$ cat config.mk
export PLATFORM = asap7
export DESIGN_NAME = pcie_byte_framer
export DESIGN_NICKNAME = d
export VERILOG_FILES = /design/src/rtl/pcie_byte_framer.sv
export SDC_FILE = /design/constraint.sdc
export NUM_CORES = 1
export LEC_CHECK = 0
export BUFFER_PORTS_ARGS = -buffer_cell BUFx4_ASAP7_75t_R
export CORE_MARGIN = 1
export CORE_UTILIZATION = 45
export CORNER = WC
export CTS_BUF_LIST = BUFx16f_ASAP7_75t_R
export CTS_CLUSTER_DIAMETER = 20
export DETAILED_ROUTE_END_ITERATION = 6
export PLACE_DENSITY = 0.64
export SYNTH_ARGS = -nofsm -noshare
export SYNTH_HDL_FRONTEND = slang
export SYNTH_SLANG_ARGS = --single-unit
$ cat constraint.sdc
# times in ps, capacitances in fF
create_clock -name clk_250k -period 580 [get_ports clk_250k]
set_input_delay 0 -clock clk_250k [delete_from_list [all_inputs] [get_ports clk_250k]]
set_output_delay 0 -clock clk_250k [all_outputs]
set_load 10 [all_outputs]
$ cat src/rtl/pcie_byte_framer.sv
// rtl/pcie_byte_framer.sv - transmit byte framer: store-and-forward payload FIFO feeding a COM/SKP/STP/SDP/END/IDL symbol sequencer
module pcie_byte_framer #(
    parameter int COM_LEN      = 4,
    parameter int SKP_LEN      = 12,
    parameter int SKP_INTERVAL = 64,
    parameter int FIFO_DEPTH   = 32
) (
    input  logic       clk_250k,
    input  logic       reset_L,
    input  logic       in_valid,
    input  logic [7:0] in_data,
    input  logic       in_eop,
    input  logic       in_type,
    output logic       in_ready,
    output logic       valid,
    output logic [7:0] data,
    output logic       k_char,
    output logic       err
);
    localparam int AW     = $clog2(FIFO_DEPTH);
    localparam int MAXLEN = (COM_LEN > SKP_LEN) ? COM_LEN : SKP_LEN;
    localparam int CNT_W  = $clog2(MAXLEN + 1);
    localparam int TW     = $clog2(SKP_INTERVAL + 1);

    localparam logic [7:0] SYM_COM = 8'hBC;
    localparam logic [7:0] SYM_SKP = 8'h1C;
    localparam logic [7:0] SYM_STP = 8'hFB;
    localparam logic [7:0] SYM_SDP = 8'h5C;
    localparam logic [7:0] SYM_END = 8'hFD;
    localparam logic [7:0] SYM_IDL = 8'h7C;

    typedef enum logic [2:0] {
        S_INIT,
        S_IDLE,
        S_SKP_COM,
        S_SKP,
        S_START,
        S_PAYLOAD,
        S_END
    } state_t;

    logic [9:0]       r_mem [FIFO_DEPTH];
    logic [AW:0]      r_wr_ptr;
    logic [AW:0]      r_rd_ptr;
    logic [AW:0]      r_pkt_cnt;
    logic             r_in_pkt;
    logic             r_type;
    logic             r_run;
    logic             r_err;

    state_t           r_state;
    logic [CNT_W-1:0] r_cnt;
    logic [TW-1:0]    r_skp_tmr;
    logic             r_valid;
    logic [7:0]       r_data;
    logic             r_k;

    logic [AW:0]      w_count;
    logic             w_full;
    logic             w_flush;
    logic             w_wr;
    logic             w_rd;
    logic [9:0]       w_head;
    logic             w_wr_type;
    logic             w_wr_eop;
    logic             w_rd_eop;
    logic             w_skp_due;
    logic             w_at_decide;
    state_t           w_decide;

    assign w_count   = r_wr_ptr - r_rd_ptr;
    assign w_full    = (w_count == (AW+1)'(FIFO_DEPTH));
    // A full buffer with no complete packet can never drain: oversize packet.
    assign w_flush   = w_full && (r_pkt_cnt == '0);
    assign in_ready  = r_run && !w_full && !w_flush;
    assign w_wr      = in_valid && in_ready;
    assign w_rd      = (r_state == S_PAYLOAD);
    assign w_head    = r_mem[r_rd_ptr[AW-1:0]];
    assign w_wr_type = r_in_pkt ? r_type : in_type;
    assign w_wr_eop  = w_wr && in_eop;
    assign w_rd_eop  = w_rd && w_head[9];
    assign w_skp_due = (r_skp_tmr == TW'(SKP_INTERVAL));

    assign w_at_decide = (r_state == S_IDLE) || (r_state == S_END) ||
                         ((r_state == S_INIT) && (r_cnt == CNT_W'(COM_LEN - 1))) ||
                         ((r_state == S_SKP)  && (r_cnt == CNT_W'(SKP_LEN - 1)));

    always_comb begin
        w_decide = S_IDLE;
        if (w_skp_due)
            w_decide = S_SKP_COM;
        else if (r_pkt_cnt != '0)
            w_decide = S_START;
    end

    always_ff @(posedge clk_250k) begin
        if (w_wr)
            r_mem[r_wr_ptr[AW-1:0]] <= {in_eop, w_wr_type, in_data};
    end

    always_ff @(posedge clk_250k) begin
        if (!reset_L) begin
            r_wr_ptr  <= '0;
            r_rd_ptr  <= '0;
            r_pkt_cnt <= '0;
            r_in_pkt  <= 1'b0;
            r_type    <= 1'b0;
            r_run     <= 1'b0;
            r_err     <= 1'b0;
        end else begin
            r_run <= 1'b1;
            if (w_flush) begin
                r_wr_ptr <= '0;
                r_rd_ptr <= '0;
                r_in_pkt <= 1'b0;
                r_type   <= 1'b0;
                r_err    <= 1'b1;
            end else begin
                if (w_wr) begin
                    r_wr_ptr <= r_wr_ptr + (AW+1)'(1);
                    r_in_pkt <= !in_eop;
                    r_type   <= w_wr_type;
                end
                if (w_rd)
                    r_rd_ptr <= r_rd_ptr + (AW+1)'(1);
                case ({w_wr_eop, w_rd_eop})
                    2'b10:   r_pkt_cnt <= r_pkt_cnt + (AW+1)'(1);
                    2'b01:   r_pkt_cnt <= r_pkt_cnt - (AW+1)'(1);
                    default: r_pkt_cnt <= r_pkt_cnt;
                endcase
            end
        end
    end

    // Output registers follow the state one edge later; decisions use pre-edge counters.
    always_ff @(posedge clk_250k) begin
        if (!reset_L) begin
            r_state   <= S_INIT;
            r_cnt     <= '0;
            r_skp_tmr <= '0;
            r_valid   <= 1'b0;
            r_data    <= 8'h00;
            r_k       <= 1'b0;
        end else begin
            r_valid <= 1'b1;
            if (w_at_decide && w_skp_due)
                r_skp_tmr <= '0;
            else if (!w_skp_due)
                r_skp_tmr <= r_skp_tmr + TW'(1);

            case (r_state)
                S_INIT: begin
                    r_data <= SYM_COM;
                    r_k    <= 1'b1;
                    if (r_cnt == CNT_W'(COM_LEN - 1)) begin
                        r_cnt   <= '0;
                        r_state <= w_decide;
                    end else begin
                        r_cnt <= r_cnt + CNT_W'(1);
                    end
                end
                S_IDLE: begin
                    r_data  <= SYM_IDL;
                    r_k     <= 1'b1;
                    r_state <= w_decide;
                end
                S_SKP_COM: begin
                    r_data <= SYM_COM;
                    r_k    <= 1'b1;
                    if (r_cnt == CNT_W'(COM_LEN - 1)) begin
                        r_cnt   <= '0;
                        r_state <= S_SKP;
                    end else begin
                        r_cnt <= r_cnt + CNT_W'(1);
                    end
                end
                S_SKP: begin
                    r_data <= SYM_SKP;
                    r_k    <= 1'b1;
                    if (r_cnt == CNT_W'(SKP_LEN - 1)) begin
                        r_cnt   <= '0;
                        r_state <= w_decide;
                    end else begin
                        r_cnt <= r_cnt + CNT_W'(1);
                    end
                end
                S_START: begin
                    r_data  <= w_head[8] ? SYM_SDP : SYM_STP;
                    r_k     <= 1'b1;
                    r_state <= S_PAYLOAD;
                end
                S_PAYLOAD: begin
                    r_data <= w_head[7:0];
                    r_k    <= 1'b0;
                    if (w_head[9])
                        r_state <= S_END;
                end
                S_END: begin
                    r_data  <= SYM_END;
                    r_k     <= 1'b1;
                    r_state <= w_decide;
                end
                default: begin
                    r_cnt   <= '0;
                    r_state <= S_INIT;
                end
            endcase
        end
    end

    assign valid  = r_valid;
    assign data   = r_data;
    assign k_char = r_k;
    assign err    = r_err;

endmodule

==> metrics.md <==
| Metric | Value |
|---|---|
| GP Congestion | `0.5947` |
| Via Count | `17,840` |
| Max-slew headroom | `39.25%` |
| Post-layout util | `47.91%` |
| GRT Total Usage | `9.817%` |
| Status | `complete, but fails checks` |
| Worst vdd ir | `just over 3000 uV` |
| Tcrit/Tclk final | `106.5%` |
| HPWL after DPL | `3.704 mm` |
| Total wire length | `5.653 mm` |
| DR vias/cell | `7.804` |
| Core ar. | `roughly 580 sq um` |
| Worst slew pin tran | `slightly below 200 ps` |
| Top Ports | `25` |
| Crit. End Element | `flip-flop` |
| Synth Warn # | `1` |
| Final setup margin | `-37.60 ps` |
| Most common cell after layout, fill and taps aside | `NAND2x1` |
| Worst-case reg-to-reg path depth | `11` |
| Ratio of cells with drive above 1 in the final layout | `35.10%` |
| GR Overflow Total | `0` |
| Library cells used by synthesis | `41` |
| Critical Path Source Type | `flip-flop` |
| Clk Tree Root Cell | `BUFx16f` |
| Register area share after synthesis | `41.17%` |
| Slew Viols, Final | `0` |
| Syn_area_per_cell | `roughly 0.13 sq um` |
| Max_cap viols | `0` |
| Clk sinks | `370` |
| Total power | `0.001175 W` |
| Global-route wire length before repair | `8.564 mm` |
| Worst Path Required | `679 ps` |
| Vias in the first global route | `15,590` |
| Area growth syn-to-layout | `5.809%` |
| Rows | `89` |
| Final setup violation count | `9` |
| Hold Vio Cnt, Final | `0` |
| Critical path peak fanout | `18` |
| Setup slack, reg-to-reg | `-38 ps` |
| Die footprint | `682.8 sq um` |
| Max clock buf depth | `3` |
| Ant. Diodes | `0` |
| Buffers added on ports | `24` |
| DR iter-0 viols | `417` |
| Asr flop ratio synth | `0%` |
| Arrival @ worst endpoint | `716 ps` |
| Largest net degree at the start of global routing | `52` |
| Predominant post-synthesis flop cell | `DFFHQNx1` |
| Wire per inst | `2.473 um` |
| Final #Nets | `2,109` |
| Height of the die | `roughly 26 um` |
| Tmin final | `617.6 ps` |
| Synth Register Bits | `370` |
| WS Path Type | `reg2reg` |
| Hold path startpoint | `in_data[5]` |
| DRT antenna net count | `0` |
| Pleak | `around 4000 nW` |
| CTS tree | `done` |
| Inserted Clock Buffers | `22` |
| Die Wd | `26.13 um` |
| Final hold slack | `10.63 ps` |
| Htree depth | `1` |
| Clk slew on worst S/H paths | `24 ps` |
| Hold Path Class | `in2reg` |
| Failing checks | `setup timing` |
| Post-route clock skew | `11.37 ps` |
| Power per cell area | `4237 mW/mm^2` |
| RSZ-0062 raised after global routing | `yes` |
| Mapped Cells | `about 2,100` |
| Most frequent cells in the layout | `NAND2x1, DFFHQNx1, OA21x2` |
| # DRC | `0` |
| Starting density of the core | `45.28%` |
| Clock Latency Late Sink | `106 ps` |
| Pre-antenna DRT Iters | `4` |
| Mapped Nets | `2,107` |
| Hold path depth | `3` |
| Fmax | `1.619 GHz` |
| Synthesized area | `262.0 sq um` |
-- cell usage after synthesis, drive strengths merged, types with 2 or more instances --
master  count  area share [%]
NAND2     388              13
DFFHQN    370              41
OA21      292              11
BUF       183             5.6
INV       179             3.0
AO21      158             5.3
OA211     152             6.8
OR3       105             3.5
AND3       70             2.4
NOR2       63             2.1
AND2       48             1.6
OAI21      24             1.1
OR2        12            0.40
XNOR2      10            0.61
XOR2        9            0.57
AND4        6            0.23
OR4         5            0.19
AO32        4            0.18
AOI21       3            0.13
AO33        2            0.11
OAI22       2            0.11
-- critical path: stages (launching register included) --
cell	delay, ps
DFFHQNx3	121
BUFx12f	44
OA211x2	52
OR3x1	45
AO33x2	66
OA211x2	59
FAx1	43
OR3x1	38
NOR2x1	15
AO32x1	53
AND4x1	31
AO21x2	37
-- final cells by class --
class,instances,area (sq um)
fillers,2838,301.5
inverters,179,7.888
repair buffers,161,15.99
well taps,178,5.190
clock buffers,24,7.698
flip-flops and latches,370,108.0
clock inverters,13,0.7727
multi-input cells,1361,131.8
-- report_power, final --
part	switching [W]	internal (W)
Sequential	0.0000120	0.000624
Combinational	0.0000482	0.0000506
Clock	0.000209	0.000227
-- timing repair --
action | in CTS | in global routing
pin swaps | 1 | 0
hold buffers | 12 | 0
gates resized for setup | 5 | 4
setup endpoints to repair | 19 | 92
setup buffers | 3 | 2
gates cloned | 0 | 0
hold endpoints to repair | 276 | 0
-- flip-flops by register name, indices dropped and copies added (netlist names), named ones only --
signal,count
r_rd_ptr,6
r_cnt,4
err,1
r_in_pkt,1
data,8
k_char,1
r_pkt_cnt,6
r_skp_tmr,7
r_type,1
r_wr_ptr,6
r_state,3
r_mem,320
valid,1
-- cells by family after synthesis --
group                    count (synthesis)  share of synthesized area (%)
AND/OR/NAND/NOR                        699                          23.65
buffers and inverters                  362                          8.596
flip-flops                             370                          41.17
XOR/XNOR                                19                          1.180
AO/OA/AOI/OAI                          642                          25.33
adder cells (fa/ha/maj)                  1                        0.07789
-- metal layers --
metal / up-vias / wire (um) / GRT usage, %
M7: - / 3 / 0.05764
M6: 2 / 0 / 0
M5: 2 / 72 / 1.027
M4: 51 / 460 / 1.546
M3: 835 / 2641 / 19.33
M2: 10000 / 2474 / 25.77
M1: 6945 / - / -
-- worst paths after layout --
| path | endpoint |
|---|---|
| max | r_pkt_cnt[4] |
| min | r_mem[6][5] |
| min reg2reg | r_mem[12][3] |
| max reg2reg | r_pkt_cnt[4] |
-- stage by stage --
stage | cell area, sq um | std cells | TNS [ps] | worst slack [ps]
2_1_floorplan | 262.1 | 2093 | -69.18 | -51.49
3_3_place_gp | 266.9 | 2232 | -146.5 | -36.30
3_5_place_dp | 266.9 | 2232 | -203.2 | -37.55
4_1_cts | 276.9 | 2284 | -118.3 | -30.86
5_1_grt | 277.3 | 2286 | -253.5 | -49.13
6_report | 277.3 | 2286 | -153.2 | -37.60
Note: power is estimated with default switching activity, not from simulation.
